## src/rtl/rll_key_loader.sv

```systemverilog
// Bit-serial key loader: shifts in a KEY_W-bit key plus an 8-bit XOR checksum,
// commits verified keys atomically, and locks out after MAX_FAIL consecutive bad frames.
module rll_key_loader #(
  parameter int KEY_W    = 32,
  parameter int MAX_FAIL = 3
) (
  input  logic             clk,
  input  logic             rst_n,
  input  logic             s_valid,
  output logic             s_ready,
  input  logic             s_data,
  input  logic             s_last,
  output logic [KEY_W-1:0] key_out,
  output logic             key_valid,
  output logic             load_err,
  output logic             lockout,
  output logic             busy
);

  localparam int F  = KEY_W + 8;
  localparam int CW = $clog2(F + 1);
  localparam logic [CW-1:0] LAST_CNT = CW'(F - 1);
  localparam logic [3:0]    MAX_F    = 4'(MAX_FAIL);

  typedef enum logic [1:0] {IDLE, SHIFT, CHECK, LOCKED} state_t;

  state_t            state_q, state_d;
  logic [CW-1:0]     bit_cnt_q, bit_cnt_d;
  logic [3:0]        fail_cnt_q, fail_cnt_d;
  logic [KEY_W-1:0]  key_q, key_d;
  logic              key_valid_q, key_valid_d;
  logic              load_err_q, load_err_d;
  logic              rdy_en_q;
  logic [F-1:0]      sr_q, sr_d;
  logic              accept;
  logic              fail;
  logic [3:0]        fail_inc;

  function automatic logic [7:0] calc_cks(input logic [KEY_W-1:0] k);
    logic [7:0] c;
    c = 8'h00;
    for (int b = 0; b < KEY_W / 8; b++) c = c ^ k[b*8 +: 8];
    return c;
  endfunction

  // s_ready is held low while in reset and rises on the first edge after release.
  assign s_ready   = rdy_en_q && ((state_q == IDLE) || (state_q == SHIFT));
  assign busy      = (state_q == SHIFT) || (state_q == CHECK);
  assign lockout   = (state_q == LOCKED);
  assign key_out   = key_q;
  assign key_valid = key_valid_q;
  assign load_err  = load_err_q;
  assign accept    = s_valid && s_ready;

  always_comb begin
    state_d     = state_q;
    bit_cnt_d   = bit_cnt_q;
    fail_cnt_d  = fail_cnt_q;
    key_d       = key_q;
    key_valid_d = key_valid_q;
    load_err_d  = 1'b0;
    sr_d        = sr_q;
    fail        = 1'b0;
    fail_inc    = (fail_cnt_q == MAX_F) ? fail_cnt_q : fail_cnt_q + 4'd1;

    case (state_q)
      IDLE: begin
        if (accept) begin
          sr_d = {sr_q[F-2:0], s_data};
          if (s_last) begin
            fail = 1'b1;
          end else begin
            bit_cnt_d = CW'(1);
            state_d   = SHIFT;
          end
        end
      end
      SHIFT: begin
        if (accept) begin
          sr_d = {sr_q[F-2:0], s_data};
          if (bit_cnt_q == LAST_CNT) begin
            if (s_last) state_d = CHECK;
            else        fail    = 1'b1;
          end else if (s_last) begin
            fail = 1'b1;
          end else begin
            bit_cnt_d = bit_cnt_q + CW'(1);
          end
        end
      end
      CHECK: begin
        bit_cnt_d = '0;
        if (calc_cks(sr_q[F-1:8]) == sr_q[7:0]) begin
          key_d       = sr_q[F-1:8];
          key_valid_d = 1'b1;
          fail_cnt_d  = '0;
          state_d     = IDLE;
        end else begin
          fail = 1'b1;
        end
      end
      LOCKED: begin
        state_d = LOCKED;
      end
      default: state_d = IDLE;
    endcase

    // Any rejected frame is discarded; the committed key survives unless we lock out.
    if (fail) begin
      load_err_d = 1'b1;
      bit_cnt_d  = '0;
      fail_cnt_d = fail_inc;
      if (fail_inc == MAX_F) begin
        state_d     = LOCKED;
        key_d       = '0;
        key_valid_d = 1'b0;
      end else begin
        state_d = IDLE;
      end
    end
  end

  always_ff @(posedge clk or negedge rst_n) begin
    if (!rst_n) begin
      state_q     <= IDLE;
      bit_cnt_q   <= '0;
      fail_cnt_q  <= '0;
      key_q       <= '0;
      key_valid_q <= 1'b0;
      load_err_q  <= 1'b0;
      rdy_en_q    <= 1'b0;
    end else begin
      state_q     <= state_d;
      bit_cnt_q   <= bit_cnt_d;
      fail_cnt_q  <= fail_cnt_d;
      key_q       <= key_d;
      key_valid_q <= key_valid_d;
      load_err_q  <= load_err_d;
      rdy_en_q    <= 1'b1;
    end
  end

  always_ff @(posedge clk) begin
    sr_q <= sr_d;
  end

endmodule

```

## config.mk

```make
export PLATFORM = ihp-sg13g2
export DESIGN_NAME = rll_key_loader
export DESIGN_NICKNAME = d
export VERILOG_FILES = /design/src/rtl/rll_key_loader.sv
export SDC_FILE = /design/constraint.sdc
export NUM_CORES = 1
export LEC_CHECK = 0
export ABC_AREA = 0
export BUFFER_PORTS_ARGS = -buffer_cell sg13g2_buf_2
export CAP_MARGIN = 20
export CORE_ASPECT_RATIO = 1.1
export CORE_UTILIZATION = 59
export DETAILED_ROUTE_END_ITERATION = 10
export HOLD_SLACK_MARGIN = 0.06
export PLACE_DENSITY = 0.88
export SYNTH_ARGS = -nofsm -noshare
export SYNTH_HDL_FRONTEND = slang
export SYNTH_SLANG_ARGS = --single-unit
export TNS_END_PERCENT = 30
```

## constraint.sdc

```tcl
create_clock -name clk -period 1.63 [get_ports clk]
set_input_delay 0.326 -clock clk [delete_from_list [all_inputs] [get_ports clk]]
set_output_delay 0.326 -clock clk [all_outputs]
set_load 0.01 [all_outputs]
```

Yosys cells after proc, flatten, opt, wreduce, memory -nomap -nowiden
Index checks and enable logic that the tools add are counted.
Word-level totals
  input port bits: 5
  logic and storage cells: 77
  flip-flop bits (word level): 87
Cells by class
  reduce and logical (&&, ||, !) cells: 13
  bitwise logic cells: 3
  muxes and demuxes: 36
  equal/unequal tests: 15
  add/sub/neg operators: 2
Operators by type and width (number)
  $mux 32: 4
  $mux 6: 6
  $xor 8x8->8: 3
  $ne 3x3->1 const B: 6
  $pmux 6 s3: 1
  $mux 2: 8
  $mux 4: 4
  $reduce_and 6->1: 2
  $mux 1: 11
  $eq 4x2->1 const B: 2
  $eq 8x8->1: 1
  $pmux 2 s4: 1
  $add 6x1->6 const B: 1
  $eq 6x6->1 const B: 1
  $ne 3x2->1 const B: 2
  $add 4x1->4 const B: 1
  $eq 2x2->1 const B: 2
  $reduce_and 2->1: 2
  $reduce_bool 2->1: 2
  $reduce_bool 4->1: 1
  $pmux 1 s3: 1
  $eq 2x1->1 const B: 1
  $logic_and 1x1->1: 2
  $logic_not 2->1: 1
  other kinds (2): 3

Depth between registers and ports, before layout
Gate-level depths: netlist of the first run.
  depth after elaboration: 8
  depth in mapped cells: 9
  mapped depth without buffers: 6

Worst setup path after synthesis of the first run
No wires, ideal clock.
  path kind: register to register
  from: register bit_cnt_q[0]
  to: register key_q[10] (netlist: key_out[10])
  data arrival time: 1.114 ns
  cell stages (with the launch flop): 9
  period minus slack after synthesis: 1.238 ns
  path slack: 0.392 ns
  data required time: 1.506 ns
  cells stage by stage: dfrbpq_1 > nand3_1 > nor4_2 > xor2_1 > nand3_1 > buf_4 > buf_8 > o21ai_1 > nor3_1
Between the ends
  word-level cells in the longest chain between the ends: 5
RTL lines
  from (decl): line 28  | logic [CW-1:0] bit_cnt_q, bit_cnt_d;
  from (signal assigned): line 134  | bit_cnt_q <= bit_cnt_d;
  $eq 6x6->1: line 81  | if (bit_cnt_q == LAST_CNT) begin
  $mux 1: line 81
  $mux 1: line 79  | if (accept) begin
  $pmux 1 s3: line 66  | case (state_q)
  $mux 32: line 109  | if (fail) begin
  net key_d[10]: line 30  | logic [KEY_W-1:0] key_q, key_d;
  to (signal assigned): line 136  | key_q <= key_d;
  to (decl): line 30
The timed path passes the listed nets, and every way through them passes these cells.
A chain may end at the register's enable or synchronous reset.

Final worst setup path of the first run
  from: register sr_q[10]
  to: register key_q[4] (netlist: key_out[4])
Between the ends
  word-level cells in the longest chain between the ends: 8
RTL lines
  from (decl): line 34  | logic [F-1:0] sr_q, sr_d;
  from (signal assigned): line 144  | sr_q <= sr_d;
  $xor 8x8->8 (*) (3 in a row): line 42  | for (int b = 0; b < KEY_W / 8; b++) c = c ^ k[b*8 +: 8];
  $eq 8x8->1 (*): line 93  | if (calc_cks(sr_q[F-1:8]) == sr_q[7:0]) begin
  $mux 32: line 93
  $mux 32: line 66
  $mux 32: line 113  | if (fail_inc == MAX_F) begin
  $mux 32 (*): line 109
  net key_d[4]: line 30
The timed path passes the listed nets; every way through them passes the cells marked *.

==> results of run 1 <==
==> kinds of logic after synthesis <==
group | after synthesis | synth area share
AND/OR/NAND/NOR | 123 | 0.146
AO/OA/AOI/OAI | 89 | 0.110
flip-flops | 87 | 0.521
buffers and inverters | 49 | 0.0612
multiplexers | 41 | 0.0909
XOR/XNOR | 40 | 0.0709
other | 1 | 0.000886
==> per-layer routing <==
layer	GRT usage	vias to the layer above	share of wire
Metal1	-	1858	-
Metal2	0.243	1745	0.53
Metal3	0.125	188	0.41
Metal4	0.00231	4	0.066
Metal5	0	-	0.00079
==> metrics by stage <==
stage | setup slack, ns | util | power [mW]
6_report | 0.0470 | 0.700 | 6.23
5_1_grt | -0.0506 | 0.700 | 6.49
4_1_cts | 0.0647 | 0.694 | 6.19
3_5_place_dp | 0.128 | 0.661 | 4.88
3_3_place_gp | 0.140 | 0.661 | 4.82
2_1_floorplan | 0.392 | - | 4.50
==> timing repair <==
| action | in CTS | in global routing |
|---|---|---|
| setup buffers | 0 | 3 |
| gates resized for setup | 0 | 8 |
| endpoints found under the setup margin | 0 | 27 |
==> registers in the layout (all words and copies together), names as in the netlist <==
register    cells
fail_cnt_q      4
state_q         2
rdy_en_q        1
key_out        32
load_err        1
bit_cnt_q       6
sr_q           40
key_valid       1
==> cell usage after synthesis, drive strengths merged <==
master,n
dfrbpq,87
buf,45
mux2,41
o21ai,39
a22oi,35
nor4,35
nor3,34
xnor2,26
xor2,14
a21oi,11
and2,8
nand2b,8
nand3,8
nor2,8
nand2,7
nor2b,6
a221oi,4
inv,4
nand4,4
and4,2
or3,2
and3,1
tiehi,1
==> cell type report <==
class | count | area (sq um) | share of cell area
clock buffers | 17 | 392 | 0.0414
clock inverters | 9 | 49.0 | 0.00518
inverters | 4 | 21.8 | 0.00230
multi-input cells | 293 | 3480 | 0.367
flip-flops and latches | 87 | 4260 | 0.450
tie cells | 41 | 298 | 0.0314
repair buffers | 112 | 967 | 0.102
==> critical path, stage by stage, from the launching register on <==
cell	delay (ns)
dfrbpq_1	0.23
xor2_1	0.16
xnor2_1	0.12
xnor2_1	0.12
nand4_1	0.13
buf_4	0.13
buf_1	0.11
buf_1	0.16
nor4_1	0.21
nor3_1	0.09
==> power by group through the flow <==
stage / Combinational [mW] / Sequential (mW) / Clock, mW
3_3_place_gp: 1.44 / 3.38 / 0
6_report: 1.56 / 3.37 / 1.31
3_5_place_dp: 1.48 / 3.40 / 0
2_1_floorplan: 1.16 / 3.34 / 0
4_1_cts: 1.50 / 3.36 / 1.32
5_1_grt: 1.69 / 3.39 / 1.41
==> worst paths after layout <==
| path | start | slack [ns] | endpoint | cells after the start |
|---|---|---|---|---|
| worst max-delay path | sr_q[10] | 0.05 | key_out[4] | 9 |
| worst min-delay path | s_data | 0.17 | sr_q[0] | 2 |
| worst max register to register | sr_q[10] | 0.05 | key_out[4] | 9 |
| worst min register to register | key_valid | 0.31 | key_valid | 2 |
| max in group asynchronous | rst_n | 1.06 | fail_cnt_q[1] | 3 |
| min in group asynchronous | rst_n | 0.24 | key_out[8] | 1 |
==> results.yml, run 1 <==
route:
  ant_nets: 0
  wl_metal2_mm: 8.03
  remaining_drc_errors: 0
  drt_iter0_markers: 368
  num_vias: 3795
  dr_wl_metal3_mm: 6.18
  wl_per_cell_microns: 27.0
  dr_wl_metal4_mm: 1.00
  routed_wl_mm: 15.2
  via_per_inst: 6.74
  dr.pass1.iters: 5
power:
  clkPwrFrac: 0.210
  switching_share: 0.260
  power_density_nw_per_um2: 658
  p_seq_frac: 0.540
  internal_power_mw: 4.61
  peakVddDrop_mv: 16.9
  p_sw_mw: 1.62
  combPwrFrac: 0.250
  total_leakage_power_nw: 315
global_route:
  grt_first_pass_wirelength_mm: 23.9
  track_usage: 0.0892
  grt_pass1_vias: 3638
  antenna_found_initial: 0
  grt_start_max_net_pins: 17
  grt.overflow.total: 0
sta:
  period_minus_slack_ns: 1.58
  setup_viol: 0
  drv_fanout: 1
  rsz0062_at_grt: "yes"
  worst_pin_slew_ns: 0.299
  skew_ns: 0.0102
  fin_hold_ws_ns: 0.171
  tns_ns: 0
  final_hold_viol_count: 0
  drv_slew: 0
  fmax_mhz: 632
  slew_headroom: 0.881
  fin_crit_sh: 0.971
floorplanning:
  die_x_microns: 147
  initial_utilization: 0.605
  ioPinCount: 42
  die-area_sq_um: 23400
  dieHeight_microns: 159
  nWellTaps: 0
  placementRows: 32
  core_area_sq_um: 13500
synth:
  syn_avg_cell_area_sq_um: 19.0
  synthCells: 430
  ys_ff_latch: 87
  synth_top_cell_area_share: 0.521
  synth_warnings: 1
  synth_top_area_cell: "dfrbpq_1"
  ys_seq_area_frac: 0.521
  syn_area_sq_um: 8190
  synth.area.top_cells: "dfrbpq_1 (52%), mux2_1 (9.1%), a22oi_1 (4.6%)"
  synth_cell_types: 29
layout:
  fin_cells: 563
  fill_cells: 585
  drive_above_1_share: 0.142
  nNetsFinal: 561
  layout_common_cells: "dfrbpq_1 (87), buf_1 (58), buf_2 (47), mux2_1 (41), tiehi (41)"
  antenna_cells: 0
  final_common_cell: "dfrbpq_1"
  area_growth_pct: 15.6
  design_area_sq_um: 9470
clock_network:
  cts_tree: "built"
  clockBufferDepth: 2
  cts_hold_buffers: 0
  clk_latency_ns: 0.34
  cts_sinks: 87
  cts_buffers: 17
  cts_max_level: 4
  cts.root.buffer_cell: "buf_4"
  clk_pin_slew_worst_paths_ns: 0.04
run:
  max_cap_violations: 0
outcome:
  status: "finished with violations"
  violations: "fanout limit"
placement:
  gp_congestion: 0.453
  io_buffers: 41
  placedCellCount: 534
  dpl.hpwl_mm: 11.5
  place_area_sq_um: 8940
critical_path:
  path_class: "register to register"
  worstPathMaxFanout: 8
  crit_required_ns: 1.85
  start_kind: "register"
  cp-end-kind: "register"
  arrival_ns: 1.80
worst_hold_path:
  hold_path.class: "input port to register"
No activity file was read; power rests on OpenSTA's default activity.
==> run 2, diff against run 1 <==
- SETUP_SLACK_MARGIN: not set -> 0.2
==> run 2 against run 1 <==
The run still ends with fanout limit unresolved. Sequential cell count did not move. Non-clock buffer count up 18. Total power increased by 10%. Global-route usage increased by 0.25 points. Critical path type unchanged. Largest cell class unchanged.
==> results.yml, run 2 (synthesis results as in run 1) <==
outcome:
  status: "finished with violations"
  violations: "fanout limit"
clock_network:
  cts.root.buffer_cell: "buf_4"
  clk_latency_ns: 0.35
  cts_tree: "built"
  cts_max_level: 4
  cts_sinks: 87
  clockBufferDepth: 2
  cts_hold_buffers: 0
  cts_buffers: 17
  clk_pin_slew_worst_paths_ns: 0.04
floorplanning:
  die-area_sq_um: 23400
  core_area_sq_um: 13500
  placementRows: 32
  dieHeight_microns: 159
  initial_utilization: 0.605
  die_x_microns: 147
  nWellTaps: 0
  ioPinCount: 42
power:
  p_sw_mw: 1.93
  combPwrFrac: 0.311
  clkPwrFrac: 0.194
  switching_share: 0.281
  total_leakage_power_nw: 295
  power_density_nw_per_um2: 681
  power_mw: 6.85
  peakVddDrop_mv: 14.8
  p_seq_frac: 0.495
  internal_power_mw: 4.93
critical_path:
  crit_start: "sr_q[13]"
  r2r_setup_slack_ns: 0.11
  timing.rr.start: "sr_q[13]"
  cp-end-kind: "register"
  critPathCapture: "key_out[30]"
  arrival_ns: 1.72
  r2r_end: "key_out[30]"
  crit_required_ns: 1.82
  worstPathMaxFanout: 8
  start_kind: "register"
  path_class: "register to register"
  rr_worst_depth: 8
global_route:
  grt.overflow.total: 0
  grt_start_max_net_pins: 17
  grt_pass1_vias: 3695
  grt_first_pass_wirelength_mm: 24.5
  antenna_found_initial: 0
  track_usage: 0.0918
sta:
  drv_fanout: 1
  period_minus_slack_ns: 1.52
  fin_hold_ws_ns: 0.170
  setup_viol: 0
  fin_crit_sh: 0.934
  worst_pin_slew_ns: 0.306
  skew_ns: 0.0101
  timing.final.ws_setup_ns: 0.107
  tns_ns: 0
  final_hold_viol_count: 0
  drv_slew: 0
  rsz0062_at_grt: "yes"
  fmax_mhz: 657
  slew_headroom: 0.878
route:
  routed_wl_mm: 19.3
  via_per_inst: 7.36
  dr.pass1.iters: 6
  drt_iter0_markers: 618
  ant_nets: 0
  remaining_drc_errors: 0
  wl_per_cell_microns: 33.2
  num_vias: 4278
layout:
  antenna_cells: 0
  area_growth_pct: 22.9
  drive_above_1_share: 0.248
  nNetsFinal: 579
  design_area_sq_um: 10100
  final_util: 0.744
  fill_cells: 509
  final_common_cell: "dfrbpq_1"
  fin_cells: 581
  largest_reg_flops: 40
  layout_common_cells: "dfrbpq_1 (74), buf_1 (56), buf_2 (55), mux2_1 (41), tiehi (41)"
  top_register: "sr_q"
placement:
  placedCellCount: 534
  dp_slack_ns: 0.128
  place_area_sq_um: 8940
  io_buffers: 41
  gp_congestion: 0.453
  dpl.hpwl_mm: 11.5
worst_hold_path:
  hold_path.class: "input port to register"
run:
  max_cap_violations: 0
==> run 2: changes by cell type in the layout (fill, tap and decap cells not counted), sizes merged <==
cell  change
buf      +18
==> run 2: final cells by class <==
class / instances / area [sq um] / share of cell area
Clock inverter: 9 / 49.0 / 0.00487
Multi-Input combinational cell: 293 / 3750 / 0.372
Inverter: 4 / 21.8 / 0.00216
Clock buffer: 17 / 392 / 0.0389
Sequential cell: 87 / 4290 / 0.426
Timing Repair Buffer: 130 / 1270 / 0.126
Tie cell: 41 / 298 / 0.0296
==> run 2: critical path, stage by stage, from the launching register on <==
cell and delay [ns]:
dfrbpq_2 0.20, xor2_1 0.13, xnor2_1 0.14, xnor2_1 0.18, and4_2 0.29, buf_8 0.12
buf_8 0.08, a22oi_1 0.08, nor3_1 0.15
==> run 2: power groups by stage <==
| stage | Clock (mW) | Combinational, mW | Sequential, mW |
|---|---|---|---|
| floorplan | 0 | 1.16 | 3.34 |
| global placement | 0 | 1.44 | 3.38 |
| detailed placement | 0 | 1.48 | 3.40 |
| CTS | 1.32 | 1.59 | 3.37 |
| global route | 1.42 | 2.26 | 3.41 |
| finish | 1.33 | 2.13 | 3.39 |
==> run 2: worst min path at each step <==
stage,startpoint,to,slack [ns],cells after the start
floorplan,fail_cnt_q[3],fail_cnt_q[3],0.30,2
global placement,key_valid,key_valid,0.29,2
detailed placement,key_valid,key_valid,0.31,2
CTS,s_data,sr_q[0],0.16,2
global route,s_data,sr_q[0],0.14,2
finish,s_data,sr_q[0],0.17,2
==> run 2: per-layer routing <==
layer	wire length, microns	track usage	part of all wire	up-vias
Metal5	80	0	0.0041	-
Metal1	-	-	-	1900
Metal4	2210	0.00385	0.11	16
Metal3	7180	0.127	0.37	345
Metal2	9810	0.250	0.51	2017
==> run 2: what timing repair did <==
item,CTS,global route
pin swaps,3,28
setup endpoints to repair,38,46
gates resized for setup,25,65
setup buffers,1,20
hold endpoints to repair,0,0
